[src/rtl/unified_mem_arbiter.sv]
// Arbitrates one variable-latency unified memory between fetch and data ports; data has priority.
// Optional ARB_PERF_CNT_EN adds saturating stall-cycle counters perf_fstall/perf_dstall.
module unified_mem_arbiter #(
  parameter int ADDR_W   = 32,
  parameter int DATA_W   = 32,
  parameter int MAX_WAIT = 15
) (
  input  logic              clk,
  input  logic              rst,
  input  logic              if_req,
  input  logic [ADDR_W-1:0] if_addr,
  output logic [DATA_W-1:0] if_rdata,
  output logic              if_valid,
  input  logic              dm_req,
  input  logic              dm_we,
  input  logic [ADDR_W-1:0] dm_addr,
  input  logic [DATA_W-1:0] dm_wdata,
  output logic [DATA_W-1:0] dm_rdata,
  output logic              dm_valid,
  output logic              stall_fetch,
  output logic              stall_data,
  output logic              mem_req,
  output logic              mem_we,
  output logic [ADDR_W-1:0] mem_addr,
  output logic [DATA_W-1:0] mem_wdata,
  input  logic [DATA_W-1:0] mem_rdata,
  input  logic              mem_ack,
`ifdef ARB_PERF_CNT_EN
  output logic [31:0]       perf_fstall,
  output logic [31:0]       perf_dstall,
`endif
  output logic              err,
  output logic              err_src
);

  typedef enum logic [1:0] {IDLE, D_BUSY, F_BUSY, RESP} state_e;

  localparam logic [7:0] WD_LAST = 8'(MAX_WAIT - 1);

  state_e            state_q, state_d;
  logic              own_q, own_d;      // 1 = data port owns the access
  logic [7:0]        cnt_q, cnt_d;
  logic              mem_req_q, mem_req_d, mem_we_q, mem_we_d;
  logic [ADDR_W-1:0] mem_addr_q, mem_addr_d;
  logic [DATA_W-1:0] mem_wdata_q, mem_wdata_d;
  logic [DATA_W-1:0] if_rdata_q, if_rdata_d, dm_rdata_q, dm_rdata_d;
  logic              err_q, err_d, err_src_q, err_src_d;

  always_ff @(posedge clk or posedge rst) begin
    if (rst) begin
      state_q     <= IDLE;
      own_q       <= 1'b0;
      cnt_q       <= '0;
      mem_req_q   <= 1'b0;
      mem_we_q    <= 1'b0;
      mem_addr_q  <= '0;
      mem_wdata_q <= '0;
      if_rdata_q  <= '0;
      dm_rdata_q  <= '0;
      err_q       <= 1'b0;
      err_src_q   <= 1'b0;
    end else begin
      state_q     <= state_d;
      own_q       <= own_d;
      cnt_q       <= cnt_d;
      mem_req_q   <= mem_req_d;
      mem_we_q    <= mem_we_d;
      mem_addr_q  <= mem_addr_d;
      mem_wdata_q <= mem_wdata_d;
      if_rdata_q  <= if_rdata_d;
      dm_rdata_q  <= dm_rdata_d;
      err_q       <= err_d;
      err_src_q   <= err_src_d;
    end
  end

  always_comb begin
    state_d     = state_q;
    own_d       = own_q;
    cnt_d       = cnt_q;
    mem_req_d   = mem_req_q;
    mem_we_d    = mem_we_q;
    mem_addr_d  = mem_addr_q;
    mem_wdata_d = mem_wdata_q;
    if_rdata_d  = if_rdata_q;
    dm_rdata_d  = dm_rdata_q;
    err_d       = err_q;
    err_src_d   = err_src_q;
    case (state_q)
      IDLE: begin
        cnt_d = '0;
        if (dm_req) begin
          state_d     = D_BUSY;
          own_d       = 1'b1;
          mem_req_d   = 1'b1;
          mem_we_d    = dm_we;
          mem_addr_d  = dm_addr;
          mem_wdata_d = dm_wdata;
        end else if (if_req) begin
          state_d    = F_BUSY;
          own_d      = 1'b0;
          mem_req_d  = 1'b1;
          mem_we_d   = 1'b0;
          mem_addr_d = if_addr;
        end
      end
      D_BUSY, F_BUSY: begin
        // An ack in the last allowed cycle still completes normally.
        if (mem_ack) begin
          state_d   = RESP;
          mem_req_d = 1'b0;
          mem_we_d  = 1'b0;
          cnt_d     = '0;
          if (!own_q)         if_rdata_d = mem_rdata;
          else if (!mem_we_q) dm_rdata_d = mem_rdata;
        end else if (cnt_q == WD_LAST) begin
          state_d   = RESP;
          mem_req_d = 1'b0;
          mem_we_d  = 1'b0;
          cnt_d     = '0;
          err_d     = 1'b1;
          if (!err_q) err_src_d = own_q;
          if (own_q) dm_rdata_d = '0;
          else       if_rdata_d = '0;
        end else begin
          cnt_d = cnt_q + 8'd1;
        end
      end
      RESP:    state_d = IDLE;
      default: state_d = IDLE;
    endcase
  end

  assign if_valid    = (state_q == RESP) && !own_q;
  assign dm_valid    = (state_q == RESP) &&  own_q;
  assign stall_fetch = if_req & ~if_valid;
  assign stall_data  = dm_req & ~dm_valid;
  assign if_rdata    = if_rdata_q;
  assign dm_rdata    = dm_rdata_q;
  assign mem_req     = mem_req_q;
  assign mem_we      = mem_we_q;
  assign mem_addr    = mem_addr_q;
  assign mem_wdata   = mem_wdata_q;
  assign err         = err_q;
  assign err_src     = err_src_q;

`ifdef ARB_PERF_CNT_EN
  logic [31:0] pf_q, pd_q;
  always_ff @(posedge clk or posedge rst) begin
    if (rst) begin
      pf_q <= '0;
      pd_q <= '0;
    end else begin
      if (stall_fetch && pf_q != 32'hFFFF_FFFF) pf_q <= pf_q + 32'd1;
      if (stall_data  && pd_q != 32'hFFFF_FFFF) pd_q <= pd_q + 32'd1;
    end
  end
  assign perf_fstall = pf_q;
  assign perf_dstall = pd_q;
`endif

endmodule
[config.mk]
export PLATFORM = asap7
export DESIGN_NAME = unified_mem_arbiter
export DESIGN_NICKNAME = d
export VERILOG_FILES = /design/src/rtl/unified_mem_arbiter.sv
export SDC_FILE = /design/constraint.sdc
export NUM_CORES = 1
export LEC_CHECK = 0
export BUFFER_PORTS_ARGS = -buffer_cell BUFx4_ASAP7_75t_R
export CORE_UTILIZATION = 50
export CORNER = BC
export CTS_CLUSTER_DIAMETER = 10
export DETAILED_ROUTE_END_ITERATION = 8
export HOLD_SLACK_MARGIN = 15.0
export PLACE_DENSITY = 0.88
export SYNTH_ARGS = -nofsm -noshare
export SYNTH_HDL_FRONTEND = slang
export SYNTH_SLANG_ARGS = --single-unit
[constraint.sdc]
# times in ps, capacitances in fF
create_clock -name clk -period 340 [get_ports clk]
set_input_delay 17 -clock clk [delete_from_list [all_inputs] [get_ports clk]]
set_output_delay 17 -clock clk [all_outputs]
set_load 5 [all_outputs]
Word level (Yosys, flattened, before mapping)
Index checks and enable logic that the tools add are counted.
{"block": "word_totals", "inputBits": 134, "output_inout_bits": 136, "elab_cells": 70, "regBits": 143}
{"block": "classes", "bitwise": 7, "n_reduce_logical": 16, "mux": 28, "addsub": 1, "n_eq_ne": 7}
{"cell": "$mux W32", "count": 11}
{"cell": "$mux W8", "count": 2}
{"cell": "$pmux W8 S2", "count": 1}
{"cell": "$reduce_and A3 Y1", "count": 3}
{"cell": "$add A8 B1 Y8 const B", "count": 1}
{"cell": "$eq A8 B4 Y1 const B", "count": 1}
{"cell": "$mux W2", "count": 4}
{"cell": "$reduce_and A4 Y1", "count": 2}
{"cell": "$mux W1", "count": 7}
{"cell": "$ne A3 B3 Y1 const B", "count": 2}
{"cell": "$pmux W2 S3", "count": 1}
{"cell": "$reduce_and A2 Y1", "count": 3}
{"cell": "$reduce_bool A2 Y1", "count": 3}
{"cell": "$not A1 Y1", "count": 5}
{"cell": "$eq A2 B2 Y1 const B", "count": 2}
{"cell": "$pmux W1 S2", "count": 2}
{"cell": "$and A1 B1 Y1", "count": 2}
{"cell": "$eq A2 B1 Y1 const B", "count": 1}
{"cell": "$logic_and A1 B1 Y1", "count": 2}
{"cell": "$logic_not A2 Y1", "count": 1}
{"cell": "$ne A2 B2 Y1 const B", "count": 1}
{"cell": "$reduce_or A2 Y1", "count": 1}
{"cell": "$logic_not A1 Y1", "count": 1}

Logic depth before layout (Yosys ltp)
Gate-level depths: netlist (run 1).
{"block": "logic_depth", "depth_word": 4, "ltp_mapped": 6, "mapped_depth_nobuf": 4}

Worst setup path before layout (run 1)
OpenSTA, ideal clock, no wires.
{"block": "synth_path", "path_type": "register to register", "from": "register state_q[1]", "to": "register cnt_q[5]", "n_path_buf": 1, "path_stages_with_launch": 6, "t_arrival_ps": 165.2, "slack_ps": 160.1, "setup_ps": 14.7, "required_time_ps": 325.3, "synth_period_minus_slack_ps": 179.9, "cell_sequence": "DFFASRHQNx1 > NOR2x1 > BUFx2 > OR4x1 > XOR2x2 > AND2x2"}
{"block": "synth_via", "elab_chain_cells": 3, "word_cells_on_any_way": 6, "cone_classes": "eq/ne (2); mux (1); reduce/logical (3)"}
{"item": "start: declaration", "line": "40", "rtl": "state_e state_q, state_d;"}
{"item": "start signal: assignment", "line": "63", "rtl": "state_q <= state_d;"}
{"item": "$eq A2 B1 Y1 or $eq A2 B2 Y1 (tied branches)", "line": "89", "rtl": "case (state_q)"}
{"item": "$reduce_or A2 Y1", "line": "89"}
{"item": "$pmux W8 S2 or $reduce_bool A2 Y1 (tied branches)"}
{"item": "end signal: assignment", "line": "65", "rtl": "cnt_q <= cnt_d;"}
{"item": "end: declaration", "line": "42", "rtl": "logic [7:0] cnt_q, cnt_d;"}
Several ways; a longest one is shown, not always the timed one.
A chain may end at the register's enable or synchronous reset.

Final worst setup path (run 1)
{"block": "layout_path", "from": "register state_q[1]", "to": "register dm_rdata_q[5], in the netlist dm_rdata[5]"}
{"block": "layout_via", "elab_chain_cells": 3, "word_cells_on_any_way": 4, "cone_classes": "eq/ne (2); reduce/logical (2)"}
{"item": "$eq A2 B1 Y1 or $eq A2 B2 Y1 (tied branches)", "line": "89"}
{"item": "$reduce_or A2 Y1 (*)", "line": "89"}
{"item": "$reduce_and A4 Y1 (no source line) (*)"}
{"item": "end signal: assignment", "line": "71", "rtl": "dm_rdata_q <= dm_rdata_d;"}
{"item": "end: declaration", "line": "46", "rtl": "logic [DATA_W-1:0] if_rdata_q, if_rdata_d, dm_rdata_q, dm_rdata_d;"}
Every way passes the cells marked *; elsewhere a longest branch is shown, timed or not.

==> key figures, run 1 <==
Outcome
  • Status: finished clean

STA
  • Fmax: 3310 MHz
  • Worst hold slack: around 3.2 ps
  • Slew Limit Fails: 0
  • Setup Viol. Count Final: 0
  • Slew @ Worst Pin: roughly 220 ps
  • Final Skew: 4.31 ps
  • Slew headroom: 31.0%
  • Final setup TNS: 0 ps
  • Minimum clock period: 302 ps
  • RSZ-0062 raised after global routing: no
  • Post-route clock period utilization: just under 90%
  • Hold Fails Final Rpt: 0

Run
  • Maxcap violations: 0

Global route
  • M2 usage in global routing: 27.9%
  • Tot GR Track Use: between 10% and 20%
  • Number of global-route vias before repair: 8621
  • M3 usage: 29.0%
  • Pin count of the biggest net entering global routing: 72
  • First-pass GRT wire length: 4440 um
  • M4 GRT Util: around 8.2%
  • Top Usage Layer GRT: M3
  • Overflow after GRT: 0

Critical path
  • CP startpoint kind: flip-flop
  • CP arrival: 358 ps
  • Critical path class: flip-flop to flip-flop
  • CP max-delay cell: OAI21x1
  • Worst-path cell chain: XNOR2x2 > NOR2x2 > OAI21x1 > AO32x1 > BUFx2
  • Crit Path Max Fanout: 33
  • Crit end category: flip-flop
  • Max incr delay on CP: 70 ps
  • Crit path required time: 396 ps

Clock network
  • Post-CTS setup buffer count: 0
  • Clk buf depth: 2
  • TritonCTS clock tree: done
  • Count of clock tree sinks: 143
  • Post-CTS sizing: 0
  • Root Buffer: BUFx4
  • Hold Buf Count CTS: between 200 and 250
  • Total CTS buffers: 17
  • Clock Latency Late Sink: 63 ps
  • H-tree level count: 4
  • Clock-pin slew on the worst setup and hold paths: roughly 14 ps

Route
  • Antenna viol nets, final: 0
  • DRC viols: 0
  • DR pass1 iterations: 6
  • First-iteration detailed-routing DRC count: 345
  • WL final: 4330 um
  • Vias/cell: 7.09
  • Via count: 11606
  • DR WL/cell: 2.64 um

Hold path
  • Worst Hold Class: input pin to asynchronous set/reset pin

Placement
  • Port bufs: 269
  • Routability Congestion: roughly 0.57
  • DP Area: 129 sq um
  • Post-DP HPWL: 1700 um
  • Placed Cells: 1117

Die
  • Die span in y: roughly 16 um
  • Initial Util: roughly 51%
  • Placement row count: 50
  • Core area: 186 sq um
  • Die Span X: 15.8 um
  • Die ar.: 251 sq um
  • Io pins: between 200 and 300

Synth
  • Synth unique cells: 29
  • Yosys Warn Count: 1
  • Ys async rst share: 100%
  • FF+latch count, synth: about 140
  • Cells after Synth: about 650
  • Cell area after synthesis: 95.7 sq um
  • Syn Area/Cell: 0.148 sq um
  • Register area share after synthesis: a little under three fifths
  • Top FF cell, synth: DFFASRHQNx1

Cells and area
  • NumNets Final: between 1500 and 2000
  • Fillers: 390
  • Fin area: about 170 sq um
  • Final std cells w/o fill: 1638
  • Synth-to-Final Area Change: 77.9%
  • ANT cells: 0
  • Share of layout cells above drive strength 1: 57.2%

Power and ir drop
  • Gate power share: 58.2%
  • PD cells: 26300 nW/um^2
  • Worst vdd ir: ~0.008 V
  • Switching power: about 0.0019 W
  • Sw Ratio: 41.5%
  • Total power: 0.00447 W
  • Part of the power in registers: 27.7%
  • Clock power frac: 14.2%
  • Leakage power: approximately 86 nW
  • Internal power: 0.00262 W
-- cell usage in the layout (no fill, tap or decap), types with 2 or more instances in the layout --
| cell | instances |
|---|---|
| CKINVDCx5p33 | 2 |
| INVx3 | 4 |
| AO21x1 | 39 |
| AO32x1 | 65 |
| OR4x1 | 4 |
| OA211x2 | 32 |
| BUFx4 | 270 |
| DFFASRHQNx1 | 143 |
| AND2x2 | 7 |
| OR3x1 | 3 |
| AOI21x1 | 34 |
| XOR2x2 | 2 |
| BUFx10 | 16 |
| NOR2x2 | 2 |
| BUFx3 | 6 |
| INVx1 | 167 |
| INVx4 | 3 |
| OA21x2 | 35 |
| AND4x1 | 2 |
| NOR2x1 | 5 |
| BUFx2 | 489 |
| INVx5 | 5 |
| TIEHIx1 | 143 |
| NAND2x1 | 37 |
| AND3x1 | 7 |
| OAI21x1 | 5 |
-- per-layer routing --
metal,wire length (um),part of all wire [%]
M7,0,0
M5,247,5.7
M4,879,20
M2,1040,24
M3,2150,50
M6,10,0.23
-- critical path: cells and delay by family (launching register included) --
family | cells | cell delay (ps)
AO/OA/AOI/OAI | 2 | 118
buffers and inverters | 1 | 17
AND/OR/NAND/NOR | 1 | 37
flip-flops | 1 | 58
XOR/XNOR | 1 | 42
-- cell usage after synthesis, types with 3 or more instances --
cell type | n | area share (%)
OA21x2 | 35 | 3.7
BUFx6f | 5 | 0.76
AO32x1 | 65 | 7.9
OA211x2 | 32 | 3.9
NAND2x1 | 37 | 3.4
AOI21x1 | 34 | 4.1
AND2x2 | 7 | 0.64
NOR2x1 | 5 | 0.46
OR4x1 | 4 | 0.43
AO21x1 | 39 | 3.6
OAI21x1 | 5 | 0.61
INVx1 | 168 | 7.7
AND3x1 | 7 | 0.64
DFFASRHQNx1 | 143 | 57
OR3x1 | 3 | 0.27
BUFx2 | 38 | 2.9
BUFx3 | 3 | 0.27
-- registers in the layout, summed over array words and instances, names as in the netlist --
name       cells
cnt_q          8
dm_rdata      32
err            1
err_src        1
if_rdata      32
mem_addr      32
mem_req        1
mem_wdata     32
mem_we         1
own_q          1
state_q        2
-- cell families after synthesis --
| logic type | count (synthesis) | synth area share, % |
|---|---|---|
| buffers and inverters | 214 | 11.6 |
| AOI/OAI and AO/OA | 212 | 24.2 |
| DFF | 143 | 56.7 |
| and+or+nand+nor | 72 | 7.01 |
| xor gates and xnor gates | 3 | 0.503 |
| other | 1 | 0.0457 |
-- final timing paths --
check,slack (ps),end,depth (start not counted),start
min in group clk,18,if_rdata[4]$_DFFE_PP0P_,5,mem_rdata[4]
worst max-delay path,38,dm_rdata[5]$_DFFE_PP0P_,5,state_q[1]$_DFFE_PP0P_
max in group asynchronous,199,state_q[1]$_DFFE_PP0P_,5,rst
worst min register to register,42,err_src$_DFFE_PP0P_,1,err_src$_DFFE_PP0P_
worst max register to register,38,dm_rdata[5]$_DFFE_PP0P_,5,state_q[1]$_DFFE_PP0P_
worst min-delay path,3,if_rdata[28]$_DFFE_PP0P_,4,rst
-- per-stage QoR --
stage	utilization, %	worst slack [ps]
2_1_floorplan	-	55.7
3_3_place_gp	69.5	87.7
3_5_place_dp	69.5	84.2
4_1_cts	81.5	69.6
5_1_grt	91.6	44.4
6_report	91.6	37.8
-- layout make-up --
| cell class | count | area [sq um] | share of cell area [%] |
|---|---|---|---|
| clock buffers | 19 | 3.78 | 2.22 |
| clock inverters | 13 | 1.63 | 0.959 |
| inverters | 168 | 7.38 | 4.33 |
| multi-input cells | 287 | 30.3 | 17.8 |
| flip-flops and latches | 143 | 54.2 | 31.8 |
| well taps | 100 | 2.92 | 1.71 |
| tie cells | 143 | 6.25 | 3.67 |
| repair buffers | 765 | 63.8 | 37.5 |
-- power by group through the flow --
stage / combinational, W / clock, W / sequential (W)
after floorplan: 0.00142 / 0 / 0.00119
after global placement: 0.00202 / 0 / 0.00121
after detailed placement: 0.00203 / 0 / 0.00121
after CTS: 0.00226 / 0.000620 / 0.00120
after global routing: 0.00264 / 0.000647 / 0.00124
final: 0.00260 / 0.000634 / 0.00124
(Power assumes the default switching activity.)
==> run 2: changes to the inputs <==
--- a/config.mk
+++ b/config.mk
@@ -6,5 +6,6 @@
 export NUM_CORES = 1
 export LEC_CHECK = 0
-export BUFFER_PORTS_ARGS = -buffer_cell BUFx4_ASAP7_75t_R
+export BUFFER_PORTS_ARGS = -buffer_cell BUFx2_ASAP7_75t_R
+export CORE_ASPECT_RATIO = 0.6
 export CORE_UTILIZATION = 50
 export CORNER = BC
==> constraint.sdc (replaced) <==
# times in ps, capacitances in fF
create_clock -name clk -period 340 [get_ports clk]
set_input_delay 0 -clock clk [delete_from_list [all_inputs] [get_ports clk]]
set_output_delay 0 -clock clk [all_outputs]
set_load 5 [all_outputs]
==> run 2 against run 1 <==
The flow now finishes with violations (negative hold slack). Sequential power about the same. First-iteration DRC count decreased by 12%. Hold slack got worse by 24 ps. Cell count decreased by 0.61%. Wire length decreased by 5.6%. Clock skew increased by 1.0 ps. Register-to-register slack improved by 15 ps. Sequential share of layout area increased by 1.3 points. Critical path depth unchanged. Power decreased by 3.7%. Final area decreased by 3.9%.
==> key figures, run 2 (same netlist as run 1, synthesis figures left out) <==
Hold path
  • Worst Hold Class: input pin to flip-flop
  • Hold Path Stages: 4

Clock network
  • Post-CTS setup buffer count: 0
  • H-tree level count: 4
  • TritonCTS clock tree: done
  • Clock Latency Late Sink: 64 ps
  • Root Buffer: BUFx4
  • Total CTS buffers: 17
  • Clock-pin slew on the worst setup and hold paths: 13 ps
  • Count of clock tree sinks: 143
  • Clk buf depth: 2

STA
  • Final Skew: 5.36 ps
  • Hold Fails Final Rpt: 75
  • Setup Viol. Count Final: 0
  • Slew Limit Fails: 0
  • Worst hold slack: -21.0 ps
  • Minimum clock period: 287 ps
  • Post-route clock period utilization: a little over four fifths
  • RSZ-0062 raised after global routing: no
  • Slew @ Worst Pin: 178 ps
  • Slew headroom: 44.4%
  • Final setup TNS: 0 ps
  • Fmax: 3480 MHz

Critical path
  • Crit path required time: 399 ps
  • Cell count of the worst reg-to-reg path: 5
  • Max incr delay on CP: 71 ps
  • Critical path class: flip-flop to flip-flop
  • CP arrival: 346 ps
  • Crit path buf inv count: 1
  • CP startpoint kind: flip-flop
  • CP max-delay cell: OAI21x1
  • Worst-path cell chain: XNOR2x2 > NOR2x2 > OAI21x1 > AO32x1 > BUFx2
  • Family with the most delay on the worst path: compound AO/OA/AOI/OAI gates
  • Crit Path Max Fanout: 33
  • Crit end category: flip-flop
  • Stages on the worst setup path: 5

Route
  • First-iteration detailed-routing DRC count: 304
  • DR pass1 iterations: 4
  • DRC viols: 0
  • DR WL/cell: roughly 2.5 um
  • WL final: 4080 um
  • Vias/cell: 7.07
  • Via count: 11508
  • Antenna viol nets, final: 0

Cells and area
  • Commonest non-fill, non-tap cells in the layout: BUFx2 (770), INVx1 (167), DFFASRHQNx1 (143), TIEHIx1 (143), AO32x1 (65)
  • Commonest non-fill, non-tap cell in the layout: BUFx2
  • Share of layout cells above drive strength 1: a little under three fifths
  • ANT cells: 0
  • Synth-to-Final Area Change: 71.0%
  • NumNets Final: 1671
  • Fin area: 164 sq um

Placement
  • Routability Congestion: 0.575
  • Post-DP HPWL: 1750 um
  • DP Area: 121 sq um
  • Port bufs: 269

Outcome
  • Failing checks: negative hold slack
  • Status: finished, violations left

Power and ir drop
  • Worst vdd ir: 0.00961 V
  • Leakage power: 78.0 nW
  • PD cells: 26300 nW/um^2

Global route
  • Number of global-route vias before repair: 8573
  • Tot GR Track Use: 13.9%
  • Pin count of the biggest net entering global routing: 94
  • Overflow after GRT: 0
  • First-pass GRT wire length: 4450 um

Die
  • Die ar.: 253 sq um
  • Core area: ~190 sq um
  • Placement row count: 39
  • Die span in y: 12.7 um
  • Initial Util: between 50% and 60%
  • Io pins: between 200 and 300
  • Die Span X: around 20 um

Run
  • Maxcap violations: 0
-- run 2: path summary, 6_finish.rpt --
| check | from | slack [ps] | to |
|---|---|---|---|
| max | state_q[0]$_DFFE_PP0P_ | 53 | dm_rdata[10]$_DFFE_PP0P_ |
| min | mem_rdata[16] | -21 | if_rdata[16]$_DFFE_PP0P_ |
| max reg2reg | state_q[0]$_DFFE_PP0P_ | 53 | dm_rdata[10]$_DFFE_PP0P_ |
| min reg2reg | err_src$_DFFE_PP0P_ | 41 | err_src$_DFFE_PP0P_ |
| max in group asynchronous | rst | 199 | mem_addr[5]$_DFFE_PP0P_ |
| min in group asynchronous | rst | 27 | dm_rdata[3]$_DFFE_PP0P_ |
-- run 2: cell type report --
class	instances	area (sq um)
Clock buffer	18	3.54
Clock inverter	14	2.74
Fill cell	517	24.1
Inverter	168	7.38
Multi-Input combinational cell	287	30.3
Sequential cell	143	54.2
Tap cell	78	2.27
Tie cell	143	6.25
Timing Repair Buffer	777	56.9
-- run 2: metal layers --
layer | vias up | wire length (um) | GRT usage (%)
M7 | - | 0 | 0
M6 | 0 | 0 | 0
M5 | 2 | 249 | 3.93
M4 | 257 | 789 | 8.27
M3 | 1681 | 2070 | 28.1
M2 | 5790 | 974 | 28.4
M1 | 3778 | - | -
-- run 2: power breakdown --
part | internal, W | leakage (nW) | switching (W)
sequential | 0.00105 | 16.7 | 0.000178
clock | 0.000325 | 4.54 | 0.000313
combinational | 0.00107 | 56.8 | 0.00137
-- run 2: timing repair --
| item | in CTS | in global routing |
|---|---|---|
| hold buffers | 228 | 273 |
| endpoints found under the hold margin | 215 | 203 |
| setup endpoints to repair | 0 | 0 |
| gates resized for setup | 0 | 0 |
-- run 2: stage by stage --
step | cells | utilization, % | worst slack [ps] | power [W]
global placement | 1095 | 64.4 | 86.7 | 0.00302
finish | 1628 | 87.2 | 53.0 | 0.00431
global route | 1628 | 87.2 | 42.5 | 0.00439
CTS | 1355 | 76.6 | 66.4 | 0.00389
floorplan | 787 | - | 72.7 | 0.00262
detailed placement | 1095 | 64.4 | 81.0 | 0.00305
-- run 2: worst register-to-register path, delay by kind of cell, from the launching register on --
family          cells  stage delay (ps)
xor+xnor            1               42
buf+inv             1               17
flops               1               59
simple gates        1               40
compound gates      2              126
==> run 3: changes to the inputs <==
Settings changed: ABC_AREA set to 1, PLACE_DENSITY 0.88 to 0.86.
Clock period 340 ps to 280 ps, I/O delays scaled along.
==> run 3 against run 2 <==
The run still ends with negative hold slack unresolved. Global-route usage shrank 1.3 points. Count of clock-buffer cells in the layout increased by 2. Register-to-register slack lost 15 ps. First-iteration DRC count decreased by 32%. Largest cell class unchanged. Fmax is 18% higher.
==> key figures, run 3 <==
Global route
  • Overflow after GRT: 0
  • Tot GR Track Use: 12.6%
  • First-pass GRT wire length: 4710 um
  • Pin count of the biggest net entering global routing: 61
  • Number of global-route vias before repair: a little under 10000

Clock network
  • TritonCTS clock tree: done
  • Clock-pin slew on the worst setup and hold paths: about 13 ps
  • Post-CTS sizing: 0
  • Clock Latency Late Sink: between 60 and 70 ps
  • Total CTS buffers: 17
  • Clk buf depth: 2
  • Count of clock tree sinks: 143
  • Root Buffer: BUFx4
  • Post-CTS setup buffer count: 0
  • H-tree level count: 4

Route
  • Antenna viol nets, final: 0
  • DR WL/cell: 2.08 um
  • First-iteration detailed-routing DRC count: 208
  • Vias/cell: about 6.4
  • Via count: 12346
  • WL final: roughly 4000 um
  • DRC viols: 0
  • DR pass1 iterations: 4

Power and ir drop
  • Part of the power in registers: between 20 and 30%
  • Internal power: between 0.002 and 0.003 W
  • Worst vdd ir: 0.0141 V
  • Sw Ratio: 46.2%
  • Leakage power: 94.7 nW
  • Gate power share: 59.0%
  • Clock power frac: 13.4%
  • PD cells: 28600 nW/um^2
  • Switching power: 0.00246 W

Placement
  • Post-DP HPWL: 1930 um
  • Placed Cells: 1297
  • Port bufs: 269
  • Routability Congestion: 0.576
  • Pre-CTS setup slack: 57.7 ps

STA
  • Final setup TNS: 0 ps
  • RSZ-0062 raised after global routing: no
  • Setup ws final: 37.7 ps
  • Worst hold slack: -3.59 ps
  • Minimum clock period: 242 ps
  • Setup Viol. Count Final: 0
  • Slew headroom: 26.0%
  • Final Skew: 4.34 ps
  • Slew Limit Fails: 0
  • Hold Fails Final Rpt: 14
  • Fmax: 4130 MHz
  • Slew @ Worst Pin: about 240 ps
  • Post-route clock period utilization: 86.5%

Critical path
  • Crit Path Max Fanout: 32
  • CP startpoint kind: flip-flop
  • Crit path required time: 325 ps
  • Critical path class: flip-flop to flip-flop
  • Crit end category: flip-flop
  • CP arrival: approximately 290 ps

Synth
  • Count leader, synth: INVx1
  • Synth area leaders: DFFASRHQNx1 (48%), AO21x1 (7.9%), OAI21x1 (7.3%)
  • Syn Area/Cell: 0.135 sq um
  • Yosys Warn Count: 1
  • Ys async rst share: 100%
  • Top cells by count, synth: INVx1 (177), DFFASRHQNx1 (143), AO21x1 (101)
  • FF+latch count, synth: roughly 140
  • Cell area after synthesis: 112 sq um
  • Synth unique cells: 27
  • Cells after Synth: 833
  • Post-synth top area share: 48.2%
  • Top FF cell, synth: DFFASRHQNx1
  • Leading area contributor after synthesis: DFFASRHQNx1
  • Register area share after synthesis: between 40% and 50%

Cells and area
  • Fillers: ~770
  • Commonest non-fill, non-tap cells in the layout: BUFx2 (861), INVx1 (176), DFFASRHQNx1 (143), TIEHIx1 (143), AO21x1 (101)
  • Commonest non-fill, non-tap cell in the layout: BUFx2
  • Synth-to-Final Area Change: 65.9%
  • Share of layout cells above drive strength 1: about 54%
  • ANT cells: 0
  • Final std cells w/o fill: ~1900
  • NumNets Final: 1955

Outcome
  • Failing checks: negative hold slack
  • Status: finished, violations left

Run
  • Maxcap violations: 0

Hold path
  • Worst Hold Class: input pin to flip-flop

Die
  • Io pins: 270
  • Initial Util: 51.3%
  • Die Span X: 21.4 um
  • Core area: 219 sq um
  • Die span in y: 13.6 um
  • Die ar.: 291 sq um
  • Placement row count: 42
## run 3: through the flow
step	area, sq um	total power (W)	util [%]
after CTS	163	0.00498	74.3
after global routing	186	0.00545	85.1
final	186	0.00533	85.1
after global placement	139	0.00392	63.4
after floorplan	119	0.00339	-
after detailed placement	139	0.00395	63.4
## run 3: cell families (layout without fill, tap and decap cells)
logic type / Yosys count / after routing / share of synthesized area [%]
and+or+nand+nor: 274 / 274 / 24.2
buffers and inverters: 230 / 1089 / 10.6
DFF: 143 / 143 / 48.2
other: 1 / 143 / 0.0389
AOI/OAI and AO/OA: 177 / 177 / 15.8
xor gates and xnor gates: 8 / 8 / 1.14
## run 3: final cells by class
class,count,area [sq um],share of cell area (%)
repair buffers,877,64.6,34.7
clock buffers,20,3.59,1.92
tie cells,143,6.25,3.35
well taps,84,2.45,1.31
inverters,180,7.95,4.26
flip-flops and latches,143,54.2,29.1
clock inverters,12,1.04,0.555
multi-input cells,459,46.4,24.9
## run 3: power groups by stage
| stage | combinational, W | clock [W] | sequential (W) |
|---|---|---|---|
| after global placement | 0.00247 | 0 | 0.00145 |
| after global routing | 0.00323 | 0.000738 | 0.00148 |
| after CTS | 0.00283 | 0.000709 | 0.00144 |
| final | 0.00314 | 0.000714 | 0.00147 |
| after floorplan | 0.00196 | 0 | 0.00144 |
| after detailed placement | 0.00250 | 0 | 0.00146 |
## run 3: path summary, 6_finish.rpt
| kind | from | endpoint | slack, ps | cells after the start |
|---|---|---|---|---|
| worst max-delay path | cnt_q[6]$_DFFE_PP0P_ | dm_rdata[16]$_DFFE_PP0P_ | 38 | 7 |
| worst min-delay path | mem_rdata[17] | dm_rdata[17]$_DFFE_PP0P_ | -4 | 6 |
| worst max register to register | cnt_q[6]$_DFFE_PP0P_ | dm_rdata[16]$_DFFE_PP0P_ | 38 | 7 |
| worst min register to register | mem_req$_DFFE_PP0P_ | mem_req$_DFFE_PP0P_ | 46 | 3 |
| max in group asynchronous | rst | mem_addr[1]$_DFFE_PP0P_ | 161 | 8 |
| min in group asynchronous | rst | mem_addr[24]$_DFFE_PP0P_ | 29 | 8 |
## run 3: timing repair
action | CTS | global route
hold endpoints to repair | 189 | 159
hold buffers | 267 | 322
setup endpoints to repair | 0 | 0
## run 3: routing by layer
metal / wire length, um / GRT usage [%] / vias to the layer above
M1: - / - / 4397
M2: 1160 / 27.4 / 6411
M3: 2030 / 25.9 / 1322
M4: 625 / 4.90 / 214
M5: 170 / 3.66 / 2
M6: 0 / 0 / 0
M7: 0 / 0 / -
## run 3: critical path, stage by stage (launching register included)
cell and delay, ps:
DFFASRHQNx1 57, AND2x2 25, NAND2x2 9, NOR2x2 14, OAI21x1 16, BUFx3 49, OAI21x1 17, NAND2x1 17
